The PDK used here is ASAP7 with modified .lib files: the timing, capacitance and power values were changed, while the .lef, .gds and wire RC files are unchanged. All results below are for the modified .lib, and differ from what the original PDK gives.

===== config.mk =====
export PLATFORM = asap7
export DESIGN_NAME = mac_seq_ctrl_flat
export DESIGN_NICKNAME = d
export VERILOG_FILES = /design/src/rtl/mac_seq_ctrl_pkg.sv /design/src/rtl/mac_seq_ctrl_if.sv /design/src/rtl/mac_seq_ctrl_vedic.sv /design/src/rtl/mac_seq_ctrl.sv /design/src/flat_wrapper.sv
export SDC_FILE = /design/constraint.sdc
export NUM_CORES = 2
export LEC_CHECK = 0
export ABC_CLOCK_PERIOD_IN_PS = 2430
export BUFFER_PORTS_ARGS = -buffer_cell BUFx2_ASAP7_75t_R
export CAP_MARGIN = 20
export CORE_MARGIN = 2
export CORE_UTILIZATION = 29
export CORNER = TC
export DETAILED_ROUTE_END_ITERATION = 12
export PLACE_DENSITY = 0.53
export REMOVE_ABC_BUFFERS = 1
export SETUP_SLACK_MARGIN = 40.0
export SLEW_MARGIN = 10
export SYNTH_ARGS = -nofsm -noshare
export SYNTH_HDL_FRONTEND = slang
export SYNTH_HIERARCHICAL = 1
export SYNTH_MINIMUM_KEEP_SIZE = 0
export SYNTH_SLANG_ARGS = --single-unit
export TC_NLDM_LIB_FILES = /design/modified/asap7sc7p5t_AO_RVT_TT_nldm_211120.lib /design/modified/asap7sc7p5t_INVBUF_RVT_TT_nldm_220122.lib /design/modified/asap7sc7p5t_OA_RVT_TT_nldm_211120.lib /design/modified/asap7sc7p5t_SIMPLE_RVT_TT_nldm_211120.lib /design/modified/asap7sc7p5t_SEQ_RVT_TT_nldm_220123.lib

===== constraint.sdc =====
# times in ps, capacitances in fF
create_clock -name clk -period 2430 [get_ports clk]
set_clock_uncertainty 20 [all_clocks]
set_input_delay 121.5 -clock clk [delete_from_list [all_inputs] [get_ports clk]]
set_output_delay 121.5 -clock clk [all_outputs]
set_load 5 [all_outputs]

===== src/rtl/mac_seq_ctrl_pkg.sv =====
// mac_pkg: shared types and constants for the MAC sequencing controller.
//   state_t     - controller state encoding
//   ACC_W_DEF   - default accumulator width
//   CNT_W_DEF   - default job-length field width
//   OPND_W      - operand width fed to the multiplier
package mac_pkg;

  localparam int ACC_W_DEF = 40;
  localparam int CNT_W_DEF = 8;
  localparam int OPND_W    = 32;

  typedef enum logic [1:0] {
    S_IDLE  = 2'd0,
    S_RUN   = 2'd1,
    S_DRAIN = 2'd2,
    S_DONE  = 2'd3
  } state_t;

endpackage


===== src/rtl/mac_seq_ctrl_if.sv =====
// mac_seq_ctrl_if: job/operand/result signal bundle for mac_seq_ctrl.
//   start, len         - job request and number of operand pairs
//   in_valid, in_ready - operand handshake
//   a, b               - operand pair
//   busy, done         - job status and completion pulse
//   acc_out, ovf       - accumulator and sticky overflow flag
// master: job issuer / operand source.  slave: the controller.
interface mac_seq_ctrl_if
  import mac_pkg::*;
#(
  parameter int ACC_W = ACC_W_DEF,
  parameter int CNT_W = CNT_W_DEF
) ();

  logic              start;
  logic [CNT_W-1:0]  len;
  logic              in_valid;
  logic              in_ready;
  logic [OPND_W-1:0] a;
  logic [OPND_W-1:0] b;
  logic              busy;
  logic [ACC_W-1:0]  acc_out;
  logic              done;
  logic              ovf;

  modport master (
    output start, len, in_valid, a, b,
    input  in_ready, busy, acc_out, done, ovf
  );

  modport slave (
    input  start, len, in_valid, a, b,
    output in_ready, busy, acc_out, done, ovf
  );

endinterface


===== src/rtl/mac_seq_ctrl_vedic.sv =====
// vedic_32x32: 32x32 multiplier returning the low 32 bits of the product.
//   a, b - operands
//   c    - product modulo 2^32
// Vertical-and-crosswise split on 16-bit halves; the high x high term only
// contributes above bit 31 and is therefore not formed.
module vedic_32x32 (
  input  logic [31:0] a,
  input  logic [31:0] b,
  output logic [31:0] c
);

  logic [31:0] w_ll;
  logic [15:0] w_hl;
  logic [15:0] w_lh;
  logic [15:0] w_mid;

  assign w_ll  = {16'b0, a[15:0]} * {16'b0, b[15:0]};
  // Cross terms land at bit 16, so only their low halves reach c.
  assign w_hl  = a[31:16] * b[15:0];
  assign w_lh  = a[15:0] * b[31:16];
  assign w_mid = w_hl + w_lh;
  assign c     = w_ll + {w_mid, 16'b0};

endmodule


===== src/rtl/mac_seq_ctrl.sv =====
// mac_seq_ctrl: sequences a job of len operand pairs through a registered
// multiply stage into a wrapping accumulator with sticky overflow.
//   clk  - clock, rising edge
//   rst  - synchronous active-high reset
//   bus  - mac_seq_ctrl_if.slave (job request, operand handshake, result)
//
// state   | meaning
// --------+---------------------------------------------------------
// S_IDLE  | waiting for start; acc_out/ovf hold the last job result
// S_RUN   | accepting operand pairs, in_ready high
// S_DRAIN | last pair captured; its product is added this cycle
// S_DONE  | done pulse with final acc_out, back to S_IDLE
module mac_seq_ctrl
  import mac_pkg::*;
#(
  parameter int ACC_W = ACC_W_DEF,
  parameter int CNT_W = CNT_W_DEF
) (
  input  logic          clk,
  input  logic          rst,
  mac_seq_ctrl_if.slave bus
);

  localparam logic [CNT_W-1:0] CntOne = {{(CNT_W-1){1'b0}}, 1'b1};

  state_t              r_state;
  state_t              w_state_nxt;
  logic [CNT_W-1:0]    r_cnt;
  logic [OPND_W-1:0]   r_opa;
  logic [OPND_W-1:0]   r_opb;
  logic                r_stg_vld;
  logic [ACC_W-1:0]    r_acc;
  logic                r_ovf;

  logic                w_in_ready;
  logic                w_busy;
  logic                w_done;
  logic                w_hs;
  logic                w_start_ok;
  logic                w_last;
  logic [OPND_W-1:0]   w_prod;
  logic [ACC_W:0]      w_sum;

  vedic_32x32 u_mult (
    .a (r_opa),
    .b (r_opb),
    .c (w_prod)
  );

  assign w_last     = (r_cnt == CntOne);
  assign w_start_ok = (r_state == S_IDLE) && bus.start;
  assign w_hs       = bus.in_valid && w_in_ready;
  // One extra bit on the sum exposes the carry out of the accumulator.
  assign w_sum      = {1'b0, r_acc} + {{(ACC_W + 1 - OPND_W){1'b0}}, w_prod};

  always_ff @(posedge clk) begin
    if (rst) r_state <= S_IDLE;
    else     r_state <= w_state_nxt;
  end

  always_comb begin
    w_state_nxt = r_state;
    w_in_ready  = 1'b0;
    w_busy      = 1'b1;
    w_done      = 1'b0;
    case (r_state)
      S_IDLE: begin
        w_busy = 1'b0;
        if (bus.start) w_state_nxt = (bus.len == '0) ? S_DONE : S_RUN;
      end
      S_RUN: begin
        w_in_ready = 1'b1;
        if (bus.in_valid && w_last) w_state_nxt = S_DRAIN;
      end
      S_DRAIN: w_state_nxt = S_DONE;
      S_DONE: begin
        w_done      = 1'b1;
        w_state_nxt = S_IDLE;
      end
      default: w_state_nxt = S_IDLE;
    endcase
  end

  always_ff @(posedge clk) begin
    if (rst) begin
      r_cnt     <= '0;
      r_opa     <= '0;
      r_opb     <= '0;
      r_stg_vld <= 1'b0;
      r_acc     <= '0;
      r_ovf     <= 1'b0;
    end else begin
      // Start is only accepted in IDLE, where no product is pending and no
      // handshake can occur, so these branches never collide.
      if (w_start_ok) begin
        r_acc <= '0;
        r_ovf <= 1'b0;
        r_cnt <= bus.len;
      end else if (r_stg_vld) begin
        r_acc <= w_sum[ACC_W-1:0];
        if (w_sum[ACC_W]) r_ovf <= 1'b1;
      end
      if (w_hs) begin
        r_opa <= bus.a;
        r_opb <= bus.b;
        r_cnt <= r_cnt - CntOne;
      end
      r_stg_vld <= w_hs;
    end
  end

  assign bus.in_ready = w_in_ready;
  assign bus.busy     = w_busy;
  assign bus.done     = w_done;
  assign bus.acc_out  = r_acc;
  assign bus.ovf      = r_ovf;

endmodule

===== src/flat_wrapper.sv =====
// flat-port wrapper written by rule: the top's interface ports become plain ports
module mac_seq_ctrl_flat import mac_pkg::*;
#(
  parameter int ACC_W = ACC_W_DEF,
  parameter int CNT_W = CNT_W_DEF
)
  (clk, rst, bus_start, bus_len, bus_in_valid, bus_a, bus_b, bus_in_ready, bus_busy, bus_acc_out, bus_done, bus_ovf);
  mac_seq_ctrl_if #(.ACC_W(ACC_W), .CNT_W(CNT_W)) bus_i ();
  input  logic clk;
  input  logic rst;
  input wire logic [$bits(bus_i.start)-1:0] bus_start;
  input wire logic [$bits(bus_i.len)-1:0] bus_len;
  input wire logic [$bits(bus_i.in_valid)-1:0] bus_in_valid;
  input wire logic [$bits(bus_i.a)-1:0] bus_a;
  input wire logic [$bits(bus_i.b)-1:0] bus_b;
  output wire logic [$bits(bus_i.in_ready)-1:0] bus_in_ready;
  output wire logic [$bits(bus_i.busy)-1:0] bus_busy;
  output wire logic [$bits(bus_i.acc_out)-1:0] bus_acc_out;
  output wire logic [$bits(bus_i.done)-1:0] bus_done;
  output wire logic [$bits(bus_i.ovf)-1:0] bus_ovf;
  assign bus_i.start = bus_start;
  assign bus_i.len = bus_len;
  assign bus_i.in_valid = bus_in_valid;
  assign bus_i.a = bus_a;
  assign bus_i.b = bus_b;
  assign bus_in_ready = bus_i.in_ready;
  assign bus_busy = bus_i.busy;
  assign bus_acc_out = bus_i.acc_out;
  assign bus_done = bus_i.done;
  assign bus_ovf = bus_i.ovf;
  mac_seq_ctrl #(.ACC_W(ACC_W), .CNT_W(CNT_W)) u_core (.clk(clk), .rst(rst), .bus(bus_i));
endmodule

===== asap7_excerpts/config.mk =====
# Some lines of asap7/config.mk
# A value set with ?= is a default, which the design's own settings replace.
export DONT_USE_CELLS          = *x1p*_ASAP7* *xp*_ASAP7*
export DONT_USE_CELLS          += SDF* ICG*
export IO_PLACER_H             ?= M4
export IO_PLACER_V             ?= M5
export PLACE_DENSITY ?= 0.60
export MIN_ROUTING_LAYER       ?= M2
export MIN_CLK_ROUTING_LAYER   ?= M4
export MAX_ROUTING_LAYER       ?= M7

===== asap7_excerpts/tech.lef =====
# Some lines of asap7/lef/asap7_tech_1x_201209.lef
LAYER M1
  TYPE ROUTING ;
  DIRECTION VERTICAL ;
  PITCH 0.036 ;
  WIDTH 0.018 ;
END M1
LAYER M2
  TYPE ROUTING ;
  DIRECTION HORIZONTAL ;
  WIDTH 0.018 ;
  PITCH 0.045 0.036 ;
END M2
LAYER M3
  TYPE ROUTING ;
  DIRECTION VERTICAL ;
  PITCH 0.036 ;
  WIDTH 0.018 ;
END M3
LAYER M4
  TYPE ROUTING ;
  DIRECTION HORIZONTAL ;
  PITCH 0.048 ;
  WIDTH 0.024 ;
END M4
LAYER M5
  TYPE ROUTING ;
  DIRECTION VERTICAL ;
  PITCH 0.048 ;
  WIDTH 0.024 ;
END M5
LAYER M6
  TYPE ROUTING ;
  DIRECTION HORIZONTAL ;
  PITCH 0.064 ;
  WIDTH 0.032 ;
END M6
LAYER M7
  TYPE ROUTING ;
  DIRECTION VERTICAL ;
  PITCH 0.064 ;
  WIDTH 0.032 ;
  TYPE ROUTING ;
  DIRECTION VERTICAL ;
END M7
# Some lines of asap7/lef/asap7sc7p5t_28_R_1x_220121a.lef
SITE asap7sc7p5t
  CLASS CORE ;
  SIZE 0.054 BY 0.270 ;
END asap7sc7p5t

===== asap7_excerpts/setRC.tcl =====
# Some lines of asap7/setRC.tcl
# Resistance in kohm and capacitance in fF, per um of wire. Final timing uses extracted values instead.
set_layer_rc -layer M2 -resistance 4.62311E-02 -capacitance 1.84542E-01
set_layer_rc -layer M3 -resistance 3.63251E-02 -capacitance 1.53955E-01
set_layer_rc -layer M4 -resistance 2.03083E-02 -capacitance 1.89434E-01
set_layer_rc -layer M5 -resistance 1.93005E-02 -capacitance 1.71593E-01
set_layer_rc -layer M6 -resistance 1.18619E-02 -capacitance 1.76146E-01
set_layer_rc -layer M7 -resistance 1.25311E-02 -capacitance 1.47030E-01
set_wire_rc -signal -resistance 3.23151E-02 -capacitance 1.73323E-01
set_wire_rc -clock -resistance 5.13971E-02 -capacitance 1.44549E-01

===== asap7_excerpts/modified/cells.lib =====
/* modified .lib: these are not the original PDK's values */
/* An excerpt, not the whole library; the values are the modified ones that the flow read. It holds,
   for a selection of cell families, the type with the most instances after synthesis. It also
   covers part of the worst setup path after layout. Delay tables are given for some arcs of that
   path, cut to the rows and columns near its slews and loads. Where several tables fit an arc's
   edges, the slowest sets its delay; tables that set no delay on this path are left out. Further
   tables are examples, with their first few index points only. All files have the units and
   conditions of the first. Other cells, attributes and tables are omitted. */
/* /design/modified/asap7sc7p5t_AO_RVT_TT_nldm_211120.lib (modified) */
library (asap7sc7p5t_AO_RVT_TT_nldm_211120) {
  delay_model : table_lookup;
  capacitive_load_unit (1,ff);
  leakage_power_unit : "1pW";
  time_unit : "1ps";
  voltage_unit : "1V";
  nom_voltage : 0.7;
  lu_table_template (delay_template_7x7_x1) {
    variable_1 : input_net_transition;
    variable_2 : total_output_net_capacitance;
  }
  cell (AO21x1_ASAP7_75t_R) {
    area : 0.08748;
    leakage_power () {
      value : 92.2131;
    }
    pin (Y) {
      direction : output;
      function : "(A1 * A2) + (B)";
      max_capacitance : 46.08;
    }
    pin (A1) {
      direction : input;
      capacitance : 0.622748;
    }
    pin (A2) {
      direction : input;
      capacitance : 0.638422;
    }
    pin (B) {
      direction : input;
      capacitance : 0.639225;
    }
  }
  cell (AOI21x1_ASAP7_75t_R) {
    area : 0.11664;
    pin (Y) {
      direction : output;
      function : "(!A1 * !B) + (!A2 * !B)";
      max_capacitance : 23.04;
      timing () {
        related_pin : "B";
        timing_sense : negative_unate;
        timing_type : combinational;
        when : "(A1 * !A2)";
        cell_rise (delay_template_7x7_x1) {
          index_1 ("10, 20, 40, 80");
          index_2 ("2.88, 5.76");
          values ( \
            "32.6589, 50.6024", \
            "37.7107, 55.7131", \
            "48.139, 66.4088", \
            "63.26, 86.6342" \
          );
        }
      }
    }
    pin (A1) {
      direction : input;
      capacitance : 1.24602;
    }
    pin (A2) {
      direction : input;
      capacitance : 1.07888;
    }
    pin (B) {
      direction : input;
      capacitance : 1.27049;
    }
  }
}
/* /design/modified/asap7sc7p5t_INVBUF_RVT_TT_nldm_220122.lib (modified) */
library (asap7sc7p5t_INVBUF_RVT_TT_nldm_211120) {
  lu_table_template (delay_template_7x7_x1) {
    variable_1 : input_net_transition;
    variable_2 : total_output_net_capacitance;
  }
  cell (BUFx2_ASAP7_75t_R) {
    area : 0.0729;
    leakage_power () {
      value : 130.969;
    }
    pin (Y) {
      direction : output;
      function : "A";
      max_capacitance : 92.16;
    }
    pin (A) {
      direction : input;
      capacitance : 0.496879;
    }
  }
  cell (BUFx3_ASAP7_75t_R) {
    area : 0.08748;
    pin (Y) {
      direction : output;
      function : "A";
      max_capacitance : 92.16;
      timing () {
        related_pin : "A";
        timing_sense : positive_unate;
        timing_type : combinational;
        cell_rise (delay_template_7x7_x1) {
          index_1 ("40, 80");
          index_2 ("1.44, 2.88");
          values ( \
            "44.8474, 49.1208", \
            "57.1958, 61.7017" \
          );
        }
      }
    }
    pin (A) {
      direction : input;
      capacitance : 0.585519;
    }
  }
  cell (INVx1_ASAP7_75t_R) {
    area : 0.04374;
    leakage_power () {
      value : 67.018;
    }
    pin (Y) {
      direction : output;
      function : "!A";
      max_capacitance : 46.08;
      timing () {
        related_pin : "A";
        timing_sense : negative_unate;
        timing_type : combinational;
        cell_rise (delay_template_7x7_x1) {
          index_1 ("20, 40, 80");
          index_2 ("1.44, 2.88");
          values ( \
            "18.9331, 26.2441", \
            "25.6663, 35.0128", \
            "34.8729, 48.0385" \
          );
        }
      }
    }
    pin (A) {
      direction : input;
      capacitance : 0.886497;
    }
  }
}
/* /design/modified/asap7sc7p5t_OA_RVT_TT_nldm_211120.lib (modified) */
library (asap7sc7p5t_OA_RVT_TT_nldm_211120) {
  lu_table_template (delay_template_7x7_x1) {
    variable_1 : input_net_transition;
    variable_2 : total_output_net_capacitance;
  }
  cell (OA211x2_ASAP7_75t_R) {
    area : 0.11664;
    leakage_power () {
      value : 202.811;
    }
    pin (Y) {
      direction : output;
      function : "(A1 * B * C) + (A2 * B * C)";
      max_capacitance : 92.16;
      timing () {
        related_pin : "A1";
        timing_sense : positive_unate;
        timing_type : combinational;
        cell_rise (delay_template_7x7_x1) {
          index_1 ("5, 10, 20");
          index_2 ("1.44, 2.88");
          values ( \
            "30.9985, 35.9318", \
            "32.6588, 37.5983", \
            "36.3058, 41.2274" \
          );
        }
      }
    }
    pin (A1) {
      direction : input;
      capacitance : 0.595472;
    }
    pin (A2) {
      direction : input;
      capacitance : 0.630628;
    }
    pin (B) {
      direction : input;
      capacitance : 0.480451;
    }
    pin (C) {
      direction : input;
      capacitance : 0.493434;
    }
  }
}
/* /design/modified/asap7sc7p5t_SIMPLE_RVT_TT_nldm_211120.lib (modified) */
library (asap7sc7p5t_SIMPLE_RVT_TT_nldm_211120) {
  lu_table_template (delay_template_7x7_x1) {
    variable_1 : input_net_transition;
    variable_2 : total_output_net_capacitance;
  }
  power_lut_template (power_template_7x7_x1) {
    variable_1 : input_transition_time;
    variable_2 : total_output_net_capacitance;
  }
  cell (AND2x2_ASAP7_75t_R) {
    area : 0.08748;
    leakage_power () {
      value : 139.301;
    }
    pin (Y) {
      direction : output;
      function : "(A * B)";
      max_capacitance : 92.16;
      timing () {
        related_pin : "A";
        timing_sense : positive_unate;
        timing_type : combinational;
        cell_fall (delay_template_7x7_x1) {
          index_1 ("10, 20, 40");
          index_2 ("1.44, 2.88");
          values ( \
            "24.9838, 28.6968", \
            "29.2325, 32.8112", \
            "36.8692, 40.551" \
          );
        }
      }
      internal_power () {
        related_pin : "B";
        rise_power (power_template_7x7_x1) {
          index_1 ("5, 10, 20");
          index_2 ("1.44, 2.88");
          values ( \
            "0.199611, 0.208647", \
            "0.195755, 0.204693", \
            "0.18881, 0.193997" \
          );
        }
      }
    }
    pin (A) {
      direction : input;
      capacitance : 0.45916;
    }
    pin (B) {
      direction : input;
      capacitance : 0.500006;
    }
  }
  cell (FAx1_ASAP7_75t_R) {
    area : 0.20412;
    leakage_power () {
      value : 333.137;
    }
    pin (CON) {
      direction : output;
      function : "(!A * !B) + (!A * !CI) + (!B * !CI)";
      max_capacitance : 46.08;
      timing () {
        related_pin : "CI";
        timing_sense : negative_unate;
        timing_type : combinational;
        when : "(!A * B)";
        cell_rise (delay_template_7x7_x1) {
          index_1 ("10, 20, 40");
          index_2 ("0.72, 1.44");
          values ( \
            "35.3272, 45.5446", \
            "40.6389, 51.0097", \
            "51.8896, 62.6277" \
          );
        }
      }
      internal_power () {
        related_pin : "CI";
        when : "(!A * B)";
        rise_power (power_template_7x7_x1) {
          index_1 ("5, 10, 20");
          index_2 ("0.72, 1.44, 2.88");
          values ( \
            "0.170634, 0.171296, 0.171924", \
            "0.169427, 0.17001, 0.170782", \
            "0.165744, 0.167513, 0.168607" \
          );
        }
      }
    }
    pin (SN) {
      direction : output;
      function : "(A * B * !CI) + (A * !B * CI) + (!A * B * CI) + (!A * !B * !CI)";
      max_capacitance : 46.08;
    }
    pin (A) {
      direction : input;
      capacitance : 1.8635;
    }
    pin (B) {
      direction : input;
      capacitance : 2.03664;
    }
    pin (CI) {
      direction : input;
      capacitance : 1.52435;
    }
  }
  cell (NAND2x1_ASAP7_75t_R) {
    area : 0.08748;
    leakage_power () {
      value : 76.6378;
    }
    pin (Y) {
      direction : output;
      function : "(!A) + (!B)";
      max_capacitance : 46.08;
      timing () {
        related_pin : "A";
        timing_sense : negative_unate;
        timing_type : combinational;
        cell_rise (delay_template_7x7_x1) {
          index_1 ("5, 10, 20");
          index_2 ("0.72, 1.44");
          values ( \
            "11.9337, 15.3425", \
            "13.9064, 17.4271", \
            "18.1133, 21.5677" \
          );
        }
      }
    }
    pin (A) {
      direction : input;
      capacitance : 1.41596;
    }
    pin (B) {
      direction : input;
      capacitance : 1.41617;
    }
  }
  cell (NOR2x1_ASAP7_75t_R) {
    area : 0.08748;
    leakage_power () {
      value : 68.1121;
    }
    pin (Y) {
      direction : output;
      function : "(!A * !B)";
      max_capacitance : 46.08;
      timing () {
        related_pin : "B";
        timing_sense : negative_unate;
        timing_type : combinational;
        cell_fall (delay_template_7x7_x1) {
          index_1 ("20, 40, 80");
          index_2 ("0.72, 1.44");
          values ( \
            "17.9904, 22.8445", \
            "23.5286, 30.1446", \
            "31.0901, 39.9792" \
          );
        }
      }
    }
    pin (A) {
      direction : input;
      capacitance : 1.02139;
    }
    pin (B) {
      direction : input;
      capacitance : 1.03752;
    }
  }
  cell (OR2x2_ASAP7_75t_R) {
    area : 0.08748;
    leakage_power () {
      value : 195.242;
    }
    pin (Y) {
      direction : output;
      function : "(A) + (B)";
      max_capacitance : 92.16;
    }
    pin (A) {
      direction : input;
      capacitance : 0.623262;
    }
    pin (B) {
      direction : input;
      capacitance : 0.64054;
    }
  }
  cell (OR3x1_ASAP7_75t_R) {
    area : 0.08748;
    pin (Y) {
      direction : output;
      function : "(A) + (B) + (C)";
      max_capacitance : 46.08;
      timing () {
        related_pin : "B";
        timing_sense : positive_unate;
        timing_type : combinational;
        cell_rise (delay_template_7x7_x1) {
          index_1 ("10, 20");
          index_2 ("0.72, 1.44");
          values ( \
            "24.1242, 28.8805", \
            "28.8244, 33.6138" \
          );
        }
      }
    }
    pin (A) {
      direction : input;
      capacitance : 0.727556;
    }
    pin (B) {
      direction : input;
      capacitance : 0.680266;
    }
    pin (C) {
      direction : input;
      capacitance : 0.680618;
    }
  }
  cell (XNOR2x2_ASAP7_75t_R) {
    area : 0.16038;
    leakage_power () {
      value : 236.537;
    }
    pin (Y) {
      direction : output;
      function : "(A * B) + (!A * !B)";
      max_capacitance : 92.16;
      internal_power () {
        related_pin : "B";
        when : "!A";
        rise_power (power_template_7x7_x1) {
          index_1 ("5, 10, 20");
          index_2 ("1.44, 2.88, 5.76");
          values ( \
            "0.543557, 0.552257, 0.560806", \
            "0.539163, 0.547502, 0.555738", \
            "0.532691, 0.541031, 0.549735" \
          );
        }
      }
    }
    pin (A) {
      direction : input;
      capacitance : 1.11855;
    }
    pin (B) {
      direction : input;
      capacitance : 1.0814;
    }
  }
  cell (XOR2x2_ASAP7_75t_R) {
    area : 0.16038;
    pin (Y) {
      direction : output;
      function : "(A * !B) + (!A * B)";
      max_capacitance : 92.16;
      timing () {
        related_pin : "A";
        timing_sense : negative_unate;
        timing_type : combinational;
        when : "B";
        cell_rise (delay_template_7x7_x1) {
          index_1 ("80, 160");
          index_2 ("1.44, 2.88");
          values ( \
            "71.095, 76.5033", \
            "86.489, 91.9193" \
          );
        }
      }
    }
    pin (A) {
      direction : input;
      capacitance : 1.05896;
    }
    pin (B) {
      direction : input;
      capacitance : 1.11784;
    }
  }
}
/* /design/modified/asap7sc7p5t_SEQ_RVT_TT_nldm_220123.lib (modified) */
library (asap7sc7p5t_SEQ_RVT_TT_nldm_220123) {
  lu_table_template (delay_template_7x7) {
    variable_1 : input_net_transition;
    variable_2 : total_output_net_capacitance;
  }
  cell (DFFHQNx1_ASAP7_75t_R) {
    area : 0.2916;
    leakage_power () {
      value : 277.982;
    }
    pin (QN) {
      direction : output;
      function : "IQN";
      max_capacitance : 46.08;
      timing () {
        related_pin : "CLK";
        timing_sense : non_unate;
        timing_type : rising_edge;
        cell_rise (delay_template_7x7) {
          index_1 ("20, 40");
          index_2 ("0.72, 1.44, 2.88");
          values ( \
            "58.094, 63.5593, 72.449", \
            "64.1428, 69.6107, 78.5067" \
          );
        }
      }
    }
    pin (CLK) {
      direction : input;
      capacitance : 0.678872;
    }
    pin (D) {
      direction : input;
      capacitance : 0.799115;
    }
    ff (IQN,IQNN) {
      clocked_on : "CLK";
      next_state : "!D";
    }
  }
}

(results with the modified .lib)
# The excerpt's cells in the synthesized netlist
[synth_cells_by_type] cell="INVx1" n=720 total_area_um2=31.493
[synth_cells_by_type] cell="AND2x2" n=571 total_area_um2=49.951
[synth_cells_by_type] cell="FAx1" n=383 total_area_um2=78.178
[synth_cells_by_type] cell="XNOR2x2" n=241 total_area_um2=38.652
[synth_cells_by_type] cell="BUFx2" n=199 total_area_um2=14.507
[synth_cells_by_type] cell="DFFHQNx1" n=116 total_area_um2=33.826
[synth_cells_by_type] cell="OR2x2" n=107 total_area_um2=9.360
[synth_cells_by_type] cell="XOR2x2" n=99 total_area_um2=15.878
[synth_cells_by_type] cell="NAND2x1" n=96 total_area_um2=8.398
[synth_cells_by_type] cell="OA211x2" n=94 total_area_um2=10.964
[synth_cells_by_type] cell="NOR2x1" n=83 total_area_um2=7.261
[synth_cells_by_type] cell="AO21x1" n=67 total_area_um2=5.861
[synth_cells_by_type] cell="OR3x1" n=58 total_area_um2=5.074
[synth_cells_by_type] cell="AOI21x1" n=40 total_area_um2=4.666
[synth_cells_by_type] cell="BUFx3" n=6 total_area_um2=0.525
[synth_cells_by_type] cell="types not in the excerpt (31)" n=381 total_area_um2=43.448
[synth_cells_by_type] cell="total" n=3261 total_area_um2=358.041

# Cell delays on the worst setup path of the routed design
# Extracted parasitics: loads include the wires, and delays are computed at the effective capacitance, not at the whole load.
[layout_path_start] kind="flip-flop to flip-flop" launch_clock_arrival_ps=151.5
[layout_path_arcs] cell="DFFHQNx1" pins="CLK to QN" edges="rise to rise" input_wire_delay_ps=0.0 in_slew_ps=28.1 fanout=1 load_cap_fF=1.72 cell_delay_ps=67.7
[layout_path_arcs] cell="INVx2" pins="A to Y" edges="rise to fall" input_wire_delay_ps=0.1 in_slew_ps=30.5 fanout=8 load_cap_fF=5.47 cell_delay_ps=25.2
[layout_path_arcs] cell="AND2x2" pins="A to Y" edges="fall to fall" input_wire_delay_ps=0.6 in_slew_ps=32.0 fanout=1 load_cap_fF=1.58 cell_delay_ps=34.1
[layout_path_arcs] cell="FAx1" pins="CI to CON" edges="fall to rise" input_wire_delay_ps=0.1 in_slew_ps=12.6 fanout=1 load_cap_fF=0.97 cell_delay_ps=40.2
[layout_path_arcs] cell="FAx1" pins="CON to SN" edges="rise to fall" input_wire_delay_ps=0.0 in_slew_ps=65.8 fanout=1 load_cap_fF=1.05 cell_delay_ps=43.4
[layout_path_arcs] cell="INVx1" pins="A to Y" edges="fall to rise" input_wire_delay_ps=0.1 in_slew_ps=63.4 fanout=1 load_cap_fF=1.90 cell_delay_ps=34.7
[layout_path_arcs] cell="FAx1" pins="A to SN" edges="rise to fall" input_wire_delay_ps=0.1 in_slew_ps=41.0 fanout=1 load_cap_fF=0.92 cell_delay_ps=89.8
[layout_path_arcs] cell="INVx1" pins="A to Y" edges="fall to rise" input_wire_delay_ps=0.1 in_slew_ps=56.8 fanout=1 load_cap_fF=1.89 cell_delay_ps=32.9
[layout_path_arcs] cell="FAx1" pins="A to SN" edges="rise to fall" input_wire_delay_ps=0.1 in_slew_ps=38.9 fanout=1 load_cap_fF=1.24 cell_delay_ps=100.0
[layout_path_arcs] cell="INVx1" pins="A to Y" edges="fall to rise" input_wire_delay_ps=0.1 in_slew_ps=73.1 fanout=1 load_cap_fF=1.57 cell_delay_ps=34.3
[layout_path_arcs] cell="FAx1" pins="CI to SN" edges="rise to fall" input_wire_delay_ps=0.1 in_slew_ps=39.8 fanout=2 load_cap_fF=1.80 cell_delay_ps=119.1
[layout_path_arcs] cell="XOR2x2" pins="A to Y" edges="fall to rise" input_wire_delay_ps=0.1 in_slew_ps=101.7 fanout=1 load_cap_fF=1.89 cell_delay_ps=76.9
[layout_path_arcs] cell="(+26 left out)"
[layout_path_arcs] cell="AO21x1" pins="A1 to Y" edges="fall to fall" input_wire_delay_ps=0.1 in_slew_ps=22.1 fanout=1 load_cap_fF=0.71 cell_delay_ps=39.9
[layout_path_arcs] cell="AO21x1" pins="A2 to Y" edges="fall to fall" input_wire_delay_ps=0.1 in_slew_ps=15.8 fanout=1 load_cap_fF=0.80 cell_delay_ps=35.9
[layout_path_arcs] cell="OR3x1" pins="A to Y" edges="fall to fall" input_wire_delay_ps=0.1 in_slew_ps=18.2 fanout=1 load_cap_fF=1.78 cell_delay_ps=52.9
[layout_path_arcs] cell="XNOR2x1" pins="A to Y" edges="fall to fall" input_wire_delay_ps=0.0 in_slew_ps=30.0 fanout=3 load_cap_fF=3.20 cell_delay_ps=46.7
[layout_path_arcs] cell="INVx1" pins="A to Y" edges="fall to rise" input_wire_delay_ps=0.4 in_slew_ps=39.8 fanout=2 load_cap_fF=2.52 cell_delay_ps=32.5
[layout_path_arcs] cell="MAJx2" pins="C to Y" edges="rise to rise" input_wire_delay_ps=0.2 in_slew_ps=39.1 fanout=1 load_cap_fF=1.23 cell_delay_ps=53.5
[layout_path_arcs] cell="NOR2x1" pins="B to Y" edges="rise to fall" input_wire_delay_ps=0.1 in_slew_ps=23.1 fanout=1 load_cap_fF=0.71 cell_delay_ps=18.8
[layout_path_arcs] cell="AO21x2" pins="B to Y" edges="fall to fall" input_wire_delay_ps=0.1 in_slew_ps=35.7 fanout=2 load_cap_fF=2.89 cell_delay_ps=58.3
[layout_path_arcs] cell="AOI21x1" pins="B to Y" edges="fall to rise" input_wire_delay_ps=0.4 in_slew_ps=26.7 fanout=5 load_cap_fF=3.99 cell_delay_ps=47.9
[layout_path_arcs] cell="BUFx3" pins="A to Y" edges="rise to rise" input_wire_delay_ps=0.5 in_slew_ps=77.0 fanout=1 load_cap_fF=0.89 cell_delay_ps=54.5
[layout_path_arcs] cell="OR3x1" pins="B to Y" edges="rise to rise" input_wire_delay_ps=0.1 in_slew_ps=17.2 fanout=1 load_cap_fF=0.58 cell_delay_ps=26.5
[layout_path_arcs] cell="AND3x1" pins="B to Y" edges="rise to rise" input_wire_delay_ps=0.0 in_slew_ps=14.7 fanout=1 load_cap_fF=0.90 cell_delay_ps=30.0
[layout_capture] arrival_time_ps=2575.1 t_required_ps=2548.1 setup_slack_ps=-27.0

(results with the modified .lib)
==> results.cfg <==
[routing]
finalWirelength_um = 8530
dr.pass1.iters = 4
routedWlPerCell_um = 2.23
wirelength_m2_um = 3510
avgViaCountPerCell = 6.59
postRouteAntennaNets = 0
vias = 25200
m4_length_um = 628
drt-initial-drc-count = 571
wl_m3_um = 4240
post-route-drc-count = 0

[setup_path]
worstPathMaxFanout = 8
reg2regPathDepth = 44
critPathCaptureType = register
critPathRequiredTime_ps = 2548
start_kind = register
max_stage_delay_ps = 119
arrival_ps = 2575
r2r_start = u_core/r_opb[3]
worst_r2r_endpoint = u_core/bus.acc_out[39]
r2r_setup_slack_ps = -27
cp_common_cell = FAx1
critPathSlowestCell = FAx1
critPathKind = register to register

[cts]
cts_buffers = 17
clkSlewWorstSetupHoldPaths_ps = 28
clock_sinks = 116
root_buffer = BUFx8
clock_path_buffers = 2
insertion_delay_ps = 159
cts_tree = built
cts_htree_levels = 4

[power_and_ir_drop]
p_int_uw = 232
p_switching_uw = 160
p_sw_frac = 0.409
seq_power_share = 0.188
p_comb_frac = 0.552
total_power_uw = 392
max-vdd-ir-drop_uv = 549
clkPwrFrac = 0.260
powerDensity_nw_per_um2 = 992
leakagePower_nw = 513

[die]
die_h_um = 39.1
start_util = 0.293
ios = 120
die_w_um = 39.1
core_um2 = 1220
row_count = 129
dieArea_um2 = 1530

[cells_and_area]
finalNonFillerCells = 3831
syn2layout_area_growth_pct = 10.5
final_cell_mix = 711 x INVx1, 563 x AND2x2, 383 x FAx1
post-route-util = 0.324
drive_above_1_share = 0.492
diodes = 0
num-fill-cells = 5980
layout_commonest_cell = INVx1
nets = 3954

[logic_synthesis]
synthTopCellsByArea = FAx1 22%, AND2x2 14%, XNOR2x2 11%
avgSynthCellArea_um2 = 0.110
syn_inst = 3261
seq_area_frac_synth = 0.0945
synth.distinct_cells = 46
synth.cell_area_um2 = 358
ys_warn_count = 34
synth_top_cell_by_area = FAx1
synth_top_area_frac = 0.218
synth_flop_cell = DFFHQNx1
ys_async_sr_fraction = 0
ys_ff_latch = 116

[sta]
setup-violations-final = 10
slew_violations = 0
period_needed_ps = 2457
worstMarginPinSlew_ps = 261
worst_hold_slack_ps = 24.6
fmax_ghz = 0.407
finalWorstSetupSlack_ps = -27.0
finalHoldViolCount = 0
maxSlewHeadroom = 0.184
fin_crit_sh = 1.01
rsz0062_at_grt = yes

[placement]
dp_slack_ps = -126
dp.cells = 3707
hpwl_um = 6930
io_buffers = 119
gp_congestion = 0.574

[global_routing]
grt_max_degree = 71
grt_pass1_wl_um = 13200
overflow = 0
grt_pass1_vias = 23900
grt.total_usage = 0.0681

[min_path]
min_path_cells = 3
min_from = bus_len[2]
whs_endpoint = u_core/r_cnt[2]
hold_path_class = input port to register

[status]
status = finished with violations
violations = setup timing

[flow_run]
maxCapViolCount = 0
==> worst max-delay path: cells and delay by family (launching register included) <==
family          cells  cell delay [ps]
fa+ha+maj          13             1113
buf+inv            15              552
compound gates      6              271
simple gates        7              236
xor+xnor            3              177
flops               1               68
==> metal layers <==
| metal | up-vias | GRT usage | share of wire |
|---|---|---|---|
| M1 | 9401 | - | - |
| M5 | 0 | 0.0102 | 0.017 |
| M6 | 0 | 0 | 0 |
| M4 | 95 | 0.0164 | 0.074 |
| M3 | 1080 | 0.139 | 0.50 |
| M2 | 14700 | 0.164 | 0.41 |
| M7 | - | 0 | 0 |
==> power by group through the flow <==
stage          combinational, mW  clock, mW  sequential, mW
2_1_floorplan              0.165          0          0.0767
3_3_place_gp               0.210          0          0.0767
3_5_place_dp               0.210          0          0.0768
4_1_cts                    0.215      0.104          0.0739
5_1_grt                    0.227      0.106          0.0741
6_report                   0.217      0.102          0.0739
==> sequential cells by signal (all words and copies together), names as in the netlist <==
register	count
u_core/bus.acc_out	40
u_core/bus.ovf	1
u_core/r_cnt	8
u_core/r_opa	32
u_core/r_opb	32
u_core/r_state	2
u_core/r_stg_vld	1
==> cells by family (layout without fill, tap and decap cells) <==
logic type	after synthesis	in the layout	share of synthesized area
XOR/XNOR	346	346	0.155
flip-flops	116	116	0.0945
buffers and inverters	941	1187	0.133
adder cells (fa/ha/maj)	450	450	0.243
AND/OR/NAND/NOR	1074	1074	0.267
AO/OA/AOI/OAI	334	335	0.107
==> synth_stat cells, types with 2 or more instances <==
| library cell | instances |
|---|---|
| OR3x1 | 58 |
| NAND2x1 | 96 |
| OR2x2 | 107 |
| AOI21x1 | 40 |
| OR5x1 | 4 |
| INVx1 | 720 |
| AO32x2 | 2 |
| AND2x2 | 571 |
| XNOR2x2 | 241 |
| BUFx6f | 2 |
| OA222x2 | 2 |
| AND3x2 | 4 |
| AO22x1 | 11 |
| XNOR2x1 | 6 |
| BUFx2 | 199 |
| OA211x2 | 94 |
| XOR2x2 | 99 |
| FAx1 | 383 |
| OA21x2 | 46 |
| OAI21x1 | 33 |
| DFFHQNx1 | 116 |
| OA31x2 | 6 |
| AOI211x1 | 6 |
| AO32x1 | 12 |
| AO21x1 | 67 |
| OR4x1 | 19 |
| NOR2x1 | 83 |
| MAJx2 | 67 |
| NOR3x1 | 10 |
| AND4x1 | 14 |
| AND3x1 | 101 |
| BUFx3 | 6 |
| AO221x1 | 9 |
| INVx2 | 11 |
| AND5x1 | 2 |
| NAND3x1 | 4 |
==> cell type report <==
cell class,instances,area [um2],share of cell area
clock buffer,21,6.39,0.0161
clock inverter,11,1.31,0.00332
inverter,732,32.3,0.0818
multi-input combinational,2205,277,0.701
sequential,116,33.8,0.0856
tap,323,9.42,0.0238
timing repair buffer,423,35.0,0.0886
==> worst max-delay path by stage <==
stage                     slack (ps)                endpoint             from  cells past startpoint
after floorplan                 -157  u_core/bus.acc_out[37]  u_core/r_opa[0]                     38
after detailed placement        -126  u_core/bus.acc_out[37]  u_core/r_opb[3]                     43
after global placement          -116  u_core/bus.acc_out[37]  u_core/r_opb[3]                     43
final                            -27  u_core/bus.acc_out[39]  u_core/r_opb[3]                     44
after CTS                        -31  u_core/bus.acc_out[37]  u_core/r_opb[3]                     46
after global routing            -158  u_core/bus.acc_out[39]  u_core/r_opb[3]                     42
==> stage by stage <==
stage	area, um2	setup TNS [ps]
floorplan	342	-1349
global placement	380	-1178
detailed placement	380	-1294
CTS	394	-159
global route	396	-1944
finish	396	-138
==> what timing repair did <==
action | in CTS | in global routing
setup endpoints to repair | 16 | 16
cloned | 1 | 0
pin swaps | 46 | 35
hold endpoints to repair | 62 | 2
setup buffers | 14 | 13
hold buffers | 62 | 2
gates resized for setup | 14 | 13
No activity file was read; power rests on OpenSTA's default activity.
